File: src/rtl/uart_tx_arb_if.sv
`default_nettype none
// ============================================================================
//  Module   : uart_tx_arb_if
//  Brief    : Requester and uart_tx handshake bundle for uart_tx_arb.
//             master = arbiter side, slave = requesters plus serializer.
//  Revision : 1.0 - initial release
// ============================================================================
interface uart_tx_arb_if #(
   parameter int N_REQ = 4
);
   logic [N_REQ-1:0]   req;
   logic [8*N_REQ-1:0] data;
   logic [N_REQ-1:0]   last;
   logic [N_REQ-1:0]   ack;
   logic [N_REQ-1:0]   grant;
   logic [2:0]         owner;
   logic [7:0]         tx_data;
   logic               tx_en;
   logic               tx_busy;

   modport master (
      input  req, data, last, tx_busy,
      output ack, grant, owner, tx_data, tx_en
   );

   modport slave (
      output req, data, last, tx_busy,
      input  ack, grant, owner, tx_data, tx_en
   );
endinterface
`default_nettype wire

File: src/rtl/uart_tx_arb.sv
`default_nettype none
// ============================================================================
//  Module   : uart_tx_arb
//  Brief    : Round-robin, packet-locked arbiter sharing one uart_tx between
//             N_REQ byte sources, with a per-grant idle timeout.
//  Revision : 1.0 - initial release
// ============================================================================
module uart_tx_arb #(
   parameter int N_REQ   = 4,
   parameter int TIMEOUT = 255
) (
   input  wire logic     CLK,
   input  wire logic     resetn,
   uart_tx_arb_if.master bus
);

   typedef enum logic [1:0] {
      ST_IDLE  = 2'd0,
      ST_LOCK  = 2'd1,
      ST_SEND  = 2'd2,
      ST_DRAIN = 2'd3
   } state_t;

   localparam logic [7:0]       c_timeout  = 8'(TIMEOUT);
   localparam logic [2:0]       c_last_idx = 3'(N_REQ - 1);
   localparam logic [N_REQ-1:0] c_one      = N_REQ'(1);

   state_t           state_q, state_d;
   logic [2:0]       ptr_q, ptr_d;
   logic [2:0]       owner_q, owner_d;
   logic [N_REQ-1:0] grant_q, grant_d;
   logic [N_REQ-1:0] ack_q, ack_d;
   logic [7:0]       tx_data_q, tx_data_d;
   logic             tx_en_q, tx_en_d;
   logic [7:0]       idle_cnt_q, idle_cnt_d;
   logic             pkt_end_q, pkt_end_d;

   logic             own_req;
   logic             own_last;
   logic [7:0]       own_data;
   logic             found_hi, found_lo;
   logic [2:0]       sel_hi, sel_lo, sel;
   logic [2:0]       ptr_after_owner;
   logic [7:0]       idle_inc;

   // Pick out the current owner's request, byte and last flag.
   always_comb begin
      own_req  = 1'b0;
      own_last = 1'b0;
      own_data = 8'h00;
      for (int i = 0; i < N_REQ; i++) begin
         if (owner_q == 3'(i)) begin
            own_req  = bus.req[i];
            own_last = bus.last[i];
            own_data = bus.data[8*i +: 8];
         end
      end
   end

   // Round-robin search: lowest request at or above ptr, else lowest overall.
   always_comb begin
      found_hi = 1'b0;
      found_lo = 1'b0;
      sel_hi   = 3'd0;
      sel_lo   = 3'd0;
      for (int i = N_REQ - 1; i >= 0; i--) begin
         if (bus.req[i]) begin
            found_lo = 1'b1;
            sel_lo   = 3'(i);
            if (3'(i) >= ptr_q) begin
               found_hi = 1'b1;
               sel_hi   = 3'(i);
            end
         end
      end
      sel = found_hi ? sel_hi : sel_lo;
   end

   // Next-state and next-output computation for the arbiter FSM.
   always_comb begin
      state_d    = state_q;
      ptr_d      = ptr_q;
      owner_d    = owner_q;
      grant_d    = grant_q;
      ack_d      = '0;
      tx_en_d    = 1'b0;
      tx_data_d  = tx_data_q;
      idle_cnt_d = idle_cnt_q;
      pkt_end_d  = pkt_end_q;

      ptr_after_owner = (owner_q == c_last_idx) ? 3'd0 : owner_q + 3'd1;
      idle_inc        = idle_cnt_q + 8'd1;

      case (state_q)
         ST_IDLE: begin
            if (found_lo) begin
               owner_d    = sel;
               grant_d    = c_one << sel;
               idle_cnt_d = 8'd0;
               state_d    = ST_LOCK;
            end
         end
         ST_LOCK: begin
            if (own_req) begin
               // A requesting owner with a busy serializer simply waits.
               if (!bus.tx_busy) begin
                  tx_data_d  = own_data;
                  tx_en_d    = 1'b1;
                  ack_d      = c_one << owner_q;
                  pkt_end_d  = own_last;
                  idle_cnt_d = 8'd0;
                  state_d    = ST_SEND;
               end
            end else if (idle_inc >= c_timeout) begin
               idle_cnt_d = c_timeout;
               grant_d    = '0;
               ptr_d      = ptr_after_owner;
               state_d    = ST_IDLE;
            end else begin
               idle_cnt_d = idle_inc;
            end
         end
         ST_SEND: begin
            state_d = ST_DRAIN;
         end
         ST_DRAIN: begin
            if (!bus.tx_busy) begin
               if (pkt_end_q) begin
                  grant_d = '0;
                  ptr_d   = ptr_after_owner;
                  state_d = ST_IDLE;
               end else begin
                  state_d = ST_LOCK;
               end
            end
         end
         default: begin
            state_d = ST_IDLE;
         end
      endcase
   end

   // State and output registers; reset abandons any in-flight byte.
   always_ff @(posedge CLK or negedge resetn) begin
      if (!resetn) begin
         state_q    <= ST_IDLE;
         ptr_q      <= 3'd0;
         owner_q    <= 3'd0;
         grant_q    <= '0;
         ack_q      <= '0;
         tx_data_q  <= 8'h00;
         tx_en_q    <= 1'b0;
         idle_cnt_q <= 8'd0;
         pkt_end_q  <= 1'b0;
      end else begin
         state_q    <= state_d;
         ptr_q      <= ptr_d;
         owner_q    <= owner_d;
         grant_q    <= grant_d;
         ack_q      <= ack_d;
         tx_data_q  <= tx_data_d;
         tx_en_q    <= tx_en_d;
         idle_cnt_q <= idle_cnt_d;
         pkt_end_q  <= pkt_end_d;
      end
   end

   assign bus.ack     = ack_q;
   assign bus.grant   = grant_q;
   assign bus.owner   = owner_q;
   assign bus.tx_data = tx_data_q;
   assign bus.tx_en   = tx_en_q;

endmodule
`default_nettype wire

File: src/flat_wrapper.sv
// flat-port wrapper written by rule: the top's interface ports become plain ports
module uart_tx_arb_flat 
#(
   parameter int N_REQ   = 4,
   parameter int TIMEOUT = 255
)
  (CLK, resetn, bus_req, bus_data, bus_last, bus_tx_busy, bus_ack, bus_grant, bus_owner, bus_tx_data, bus_tx_en);
  uart_tx_arb_if #(.N_REQ(N_REQ)) bus_i ();
  input  wire logic CLK;
  input  wire logic resetn;
  input wire logic [$bits(bus_i.req)-1:0] bus_req;
  input wire logic [$bits(bus_i.data)-1:0] bus_data;
  input wire logic [$bits(bus_i.last)-1:0] bus_last;
  input wire logic [$bits(bus_i.tx_busy)-1:0] bus_tx_busy;
  output wire logic [$bits(bus_i.ack)-1:0] bus_ack;
  output wire logic [$bits(bus_i.grant)-1:0] bus_grant;
  output wire logic [$bits(bus_i.owner)-1:0] bus_owner;
  output wire logic [$bits(bus_i.tx_data)-1:0] bus_tx_data;
  output wire logic [$bits(bus_i.tx_en)-1:0] bus_tx_en;
  assign bus_i.req = bus_req;
  assign bus_i.data = bus_data;
  assign bus_i.last = bus_last;
  assign bus_i.tx_busy = bus_tx_busy;
  assign bus_ack = bus_i.ack;
  assign bus_grant = bus_i.grant;
  assign bus_owner = bus_i.owner;
  assign bus_tx_data = bus_i.tx_data;
  assign bus_tx_en = bus_i.tx_en;
  uart_tx_arb #(.N_REQ(N_REQ), .TIMEOUT(TIMEOUT)) u_core (.CLK(CLK), .resetn(resetn), .bus(bus_i));
endmodule
File: config.mk
export PLATFORM = ihp-sg13g2
export DESIGN_NAME = uart_tx_arb_flat
export DESIGN_NICKNAME = d
export VERILOG_FILES = /design/src/rtl/uart_tx_arb_if.sv /design/src/rtl/uart_tx_arb.sv /design/src/flat_wrapper.sv
export SDC_FILE = /design/constraint.sdc
export NUM_CORES = 1
export LEC_CHECK = 0
export BUFFER_PORTS_ARGS = -buffer_cell sg13g2_buf_2
export CORE_ASPECT_RATIO = 1.25
export CORE_MARGIN = 24
export CORE_UTILIZATION = 35
export CTS_CLUSTER_DIAMETER = 120
export CTS_CLUSTER_SIZE = 6
export DETAILED_ROUTE_END_ITERATION = 16
export GPL_TIMING_DRIVEN = 0
export PLACE_DENSITY_LB_ADDON = 0.12
export RECOVER_POWER = 100
export SYNTH_ARGS = -nofsm -noshare
export SYNTH_HDL_FRONTEND = slang
export SYNTH_SLANG_ARGS = --single-unit
File: constraint.sdc
create_clock -name CLK -period 1.48 [get_ports CLK]
set_input_delay 0.37 -clock CLK [delete_from_list [all_inputs] [get_ports CLK]]
set_output_delay 0.37 -clock CLK [all_outputs]
set_load 0.02 [all_outputs]
==> results of run 1 <==
synth_stat cells, types with 4 or more instances:
cell type	n
o21ai_1	18
mux2_1	13
a21o_1	5
dfrbpq_1	32
a21oi_1	5
nor2_1	5
nand2b_1	8
inv_1	6
nand2_1	13
buf_1	4
mux4_1	10
nor3_1	12
registers in the layout, summed over array words and instances, names as in the netlist:
register,cells
u_core.bus.grant,4
u_core.bus.ack,4
u_core.pkt_end_q,1
u_core.state_q,2
u_core.idle_cnt_q,8
u_core.bus.tx_en,1
u_core.bus.owner,2
u_core.bus.tx_data,8
u_core.ptr_q,2
worst reg2reg max path, stage by stage (launching register included):
cell      delay [ns]
dfrbpq_1        0.23
buf_16          0.11
mux4_1          0.26
nand2b_2        0.17
buf_4           0.10
buf_1           0.14
nor4_2          0.15
a21o_1          0.09
cell type report:
class	count	area, um^2	share of cell area
buffer	9	120	0.0302
clock buffer	9	131	0.0329
inverter	6	32.7	0.00823
multi-input combinational	115	1520	0.383
sequential	32	1570	0.395
tie	1	7.26	0.00183
timing repair buffer	71	593	0.149
worst paths after layout:
path | start | endpoint | slack [ns]
min in group asynchronous | resetn | u_core.bus.owner[1] | 0.71
max in group asynchronous | resetn | u_core.bus.tx_data[0] | 0.74
hold / removal | u_core.idle_cnt_q[7] | u_core.idle_cnt_q[7] | 0.30
setup / recovery | u_core.bus.owner[0] | u_core.idle_cnt_q[4] | 0.11
hold reg to reg | u_core.idle_cnt_q[7] | u_core.idle_cnt_q[7] | 0.30
setup reg to reg | u_core.bus.owner[0] | u_core.idle_cnt_q[4] | 0.11
layout by cell type, fill, tap and decap left out, types with 2 or more instances in the layout:
| master | Yosys | layout |
|---|---|---|
| buf_1 | 4 | 33 |
| a21oi_1 | 5 | 5 |
| a21o_1 | 5 | 5 |
| nor3_1 | 12 | 12 |
| inv_1 | 6 | 6 |
| nand2_1 | 13 | 13 |
| o21ai_1 | 18 | 18 |
| mux2_1 | 13 | 13 |
| or2_1 | 3 | 3 |
| or3_1 | 2 | 2 |
| dfrbpq_1 | 32 | 32 |
| buf_2 | 2 | 44 |
| nand2b_1 | 8 | 8 |
| nor2_1 | 5 | 5 |
| nand3b_1 | 3 | 3 |
| buf_4 | 2 | 11 |
| nor2b_1 | 3 | 3 |
| mux4_1 | 10 | 10 |
| and2_1 | 3 | 3 |
| and3_2 | 2 | 2 |
| nor4_2 | 2 | 2 |
metal layers:
metal / part of all wire / vias to the layer above / track usage / routed length [um]
Metal1: - / 781 / - / -
Metal2: 0.60 / 592 / 0.135 / 4340
Metal3: 0.39 / 10 / 0.0708 / 2770
Metal4: 0.0088 / 0 / 0.000665 / 63
Metal5: 0 / - / 0 / 0
where the power goes:
group	total (mW)	internal [mW]	switching, mW
clock network	0.420	0.222	0.199
logic	1.38	0.721	0.662
registers	1.70	1.58	0.120
stage by stage:
| step | hold slack (ns) | area (um^2) |
|---|---|---|
| CTS | 0.312 | 4000 |
| global route | 0.329 | 3970 |
| detailed placement | 0.300 | 3870 |
| global placement | 0.295 | 3800 |
| floorplan | 0.278 | 3250 |
| finish | 0.305 | 3970 |
logic make-up after synthesis:
family,after synthesis,share of synthesized area
AO/OA/AOI/OAI,28,0.0838
AND/OR/NAND/NOR,63,0.189
multiplexers,23,0.190
XOR/XNOR,1,0.00447
buffers and inverters,15,0.0475
flip-flops,32,0.483
other,1,0.00223
==> run summary, run 1 <==
share of cells above drive strength 1: 0.255
worst path cell trace: buf_16 -> mux4_1 -> nand2b_2 -> buf_4 -> buf_1 -> nor4_2 -> a21o_1
post-DP HPWL: 5790 um
Residual DRC: 0
Placed Instances: 234
H-tree Lvls: 3
largest area contributor in the netlist: dfrbpq_1
Root Driver: buf_4
Total Power: 3.50 mW
Syn Area/Cell: 19.9 um^2
pins over their fanout limit: 0
Filler cells: 535
First DRT Iteration DRCs: 54
Top delay family on crit path: buffers and inverters
vias: 1,383
WL/cell: 29.5 um
Req. time, crit path: 1.59 ns
Placeable Area: 8770 um^2
Fin Setup TNS: 0 ns
Post-CTS Setup Inserts: 0
CTS resizes: 0
IO Port Bufs: 61
Pleak: 320 nW
Post-Syn Nets: 206
Final Non-Filler Cells: 243
Util after Layout: 0.453
main area contributors after synthesis: dfrbpq_1 48%, mux4_1 12%, mux2_1 7.3%, o21ai_1 5.0%, nor3_1 3.4%
Setup CP Type: flip-flop to flip-flop
Reg2Reg Depth: 7
Post-DRT Antenna Nets: 0
Worst VDD drop: 5.80 mV
n_diodes: 0
RSZ-0062 raised after global routing: no
Post-Route WL: 7180 um
Worst Hold Class: flip-flop to flip-flop
first-pass GRT wire length: 10,700 um
startpoint class of the critical path: flip-flop
Rel. slew slack: 0.875
final worst slack: 0.111 ns
#FFs+latches synth: 32
fmax: 0.731 GHz
final RePlAce weighted congestion: 0.530
Initial Util: 0.370
global route overflow: 0
NumNets Final: 288
vias in the first global route: 1,568
Final Hold Fails: 0
yosys warns: 1
gr usage total: 0.0497
Critical-path top delay cell: mux4_1
vias per inst: 5.69
num tapcells: 0
synth unique cells: 31
Hold-fix buffers, CTS: 0
DIE HEIGHT: 156 um
final setup fails: 0
die span in x: 134 um
most common flop cell mapped by yosys: dfrbpq_1
Clock transition at path regs: 0.04 ns
CTS tree: done
CTS Buf Count: 9
post-synthesis sequential area ratio: 0.483
number of max-cap violations: 0
worst slew pin tran: 0.313 ns
clk_skew: 0.00436 ns
Initial DRT Pass Iterations: 4
Cells after Synth: 163
Longest Clk Path Bufs: 2
hold depth: 2
# rows: 27
worst skew pair latency: 0.23 ns
slowest stage delay, CP: 0.26 ns
pre-CTS WS: -0.0801 ns
final worst-path cycle share: 0.925
Post-Syn Area: 3250 um^2
post-layout min period: 1.37 ns
Max Slew Vio Count: 0
CTS sink cnt: 32
antenna violations before repair: 0
CP Depth: 7
largest net degree at the start of global routing: 9
die area: 20,900 um^2
area share of the largest cell type after synthesis: 0.483
crit-path max FO: 8
Critical Path AT: 1.48 ns
Synth-to-Final Area Change: 22.2%
CP endpoint kind: flip-flop
power density cells: 883 nW/um^2
CP bufs+invs: 3
status: completed
IO Pins: 63
Power figures use the tool's default switching activity.
==> run 2: changes to the inputs <==
Settings changed: CTS_BUF_LIST from default to sg13g2_buf_8, GPL_TIMING_DRIVEN 0 to default.
==> run summary, run 2 (synthesized netlist as in run 1, its figures left out) <==
status: completed
Clock transition at path regs: 0.03 ns (about the same)
number of max-cap violations: 0 (unchanged)
H-tree Lvls: 3 (unchanged)
First DRT Iteration DRCs: 34 (-37%)
vias: 1,435 (+3.8%)
fmax: 0.780 GHz (+6.7%)
RR Startpoint: u_core.bus.owner[1]
Rel. slew slack: 0.891 (+0.0158)
vias per inst: 6.05 (+6.4%)
final worst-path cycle share: 0.866 (-0.0583)
Root Driver: buf_8
global route overflow: 0 (unchanged)
Reg-to-Reg End: u_core.idle_cnt_q[3]
RSZ-0062 raised after global routing: no
power density cells: 930 nW/um^2 (+5.4%)
Power Internal: 2.68 mW (+6.1%)
Reg2Reg Depth: 5 (-2)
Filler cells: 541 (+1.1%)
Final Hold Fails: 0 (unchanged)
Setup CP Type: input pin to flip-flop
# rows: 27 (unchanged)
commonest non-fill, non-tap cell in the layout: buf_2
num tapcells: 0 (unchanged)
launch point of the worst path: bus_req[1]
final RePlAce weighted congestion: 0.596 (+13%)
CTS Buf Count: 9 (unchanged)
die area: 20,900 um^2 (unchanged)
Hold Crit Start: u_core.bus.grant[2]
Residual DRC: 0 (unchanged)
switching pwr: 991 uW (+1.1%)
Worst VDD drop: 5.46 mV (-5.8%)
IO Pins: 63 (unchanged)
Total Power: 3.67 mW (+4.7%)
CTS resizes: 0 (unchanged)
clock power share: 0.185 (+0.065)
Initial Util: 0.370 (unchanged)
worst slew pin tran: 0.273 ns (-0.0396 ns)
die span in x: 134 um (unchanged)
Longest Clk Path Bufs: 2 (unchanged)
gr usage total: 0.0499 (+0.000194)
Post-CTS Setup Inserts: 0 (unchanged)
Synth-to-Final Area Change: 21.5%
combinational share of power: 0.344 (-0.051)
final setup fails: 0 (unchanged)
Seq pwr share: 0.471 (-0.014)
CP endpoint kind: flip-flop
WL/cell: 30.5 um (+3.2%)
Sw Ratio: 0.270 (-0.00972)
clk_skew: 0.00216 ns (-0.00220 ns)
Pleak: 322 nW (+0.56%)
Initial DRT Pass Iterations: 4 (unchanged)
Placeable Area: 8770 um^2 (unchanged)
Post-Route WL: 7220 um (+0.63%)
IO Port Bufs: 61 (unchanged)
crit-path max FO: 5 (-3)
Hold-fix buffers, CTS: 0 (unchanged)
Fin Setup TNS: 0 ns (unchanged)
Req. time, crit path: 1.53 ns (-0.06 ns)
n_diodes: 0 (unchanged)
first-pass GRT wire length: 11,000 um (+2.7%)
CTS tree: done
antenna violations before repair: 0 (unchanged)
Worst R2R Setup Slack: 0.21 ns (+0.10 ns)
startpoint class of the critical path: input pin
largest net degree at the start of global routing: 9 (unchanged)
Max Slew Vio Count: 0 (unchanged)
NumNets Final: 282 (-2.1%)
Worst Hold Class: flip-flop to flip-flop
vias in the first global route: 1,562 (-0.38%)
post-layout min period: 1.28 ns (-0.0863 ns)
DIE HEIGHT: 156 um (unchanged)
Post-DRT Antenna Nets: 0 (unchanged)
share of cells above drive strength 1: 0.232 (-0.0231)
pins over their fanout limit: 0 (unchanged)
commonest cells after routing, fill and taps aside: 41 x buf_2, 32 x buf_1, 32 x dfrbpq_1
Critical Path Sink: u_core.idle_cnt_q[3]
CTS sink cnt: 32 (unchanged)
Critical Path AT: 1.34 ns (-0.14 ns)
post-DP HPWL: 6030 um (+4.2%)
worst skew pair latency: 0.17 ns (-0.06 ns)
-- run 2: worst min path at each step --
stage | endpoint | cells after the start
2_1_floorplan | u_core.idle_cnt_q[7] | 2
3_3_place_gp | u_core.idle_cnt_q[7] | 2
6_report | u_core.bus.grant[2] | 1
4_1_cts | u_core.bus.grant[2] | 1
5_1_grt | u_core.bus.grant[3] | 1
3_5_place_dp | u_core.bus.tx_data[2] | 1
-- run 2: per-stage QoR --
step	cells	setup slack, ns	utilization	hold WS, ns	cell area, um^2
floorplan	163	0.251	-	0.278	3250
global placement	228	0.132	0.432	0.291	3790
detailed placement	228	0.0901	0.432	0.310	3790
CTS	237	0.252	0.456	0.317	4000
global route	237	0.126	0.450	0.329	3940
finish	237	0.198	0.450	0.312	3940
-- run 2: worst max-delay path, cell delays in order --
cell and delay [ns]:
buf_1 0.09, mux4_1 0.26, and3_2 0.14, nor3_1 0.24
nand2_1 0.10, a21o_1 0.13
-- run 2: per-layer routing --
metal   wire (um)  share of wire  global-route usage  vias to the layer above
Metal3       2890           0.40              0.0725                       12
Metal5          0              0                   0                        -
Metal2       4220           0.58               0.134                      653
Metal1          -              -                   -                      770
Metal4        117          0.016                   0                        0
-- run 2: layout make-up --
cell class	count	area, um^2	share of cell area
timing repair buffer	74	619	0.157
multi-input combinational	115	1510	0.382
sequential	32	1570	0.397
clock buffer	9	212	0.0538
tie	1	7.26	0.00184
inverter	6	32.7	0.00828
-- run 2: power groups by stage --
stage,clock network (mW),logic [mW],registers (mW)
global placement,0,1.30,1.74
detailed placement,0,1.33,1.75
CTS,0.696,1.33,1.74
finish,0.679,1.26,1.73
global route,0.730,1.38,1.76
floorplan,0,0.928,1.81
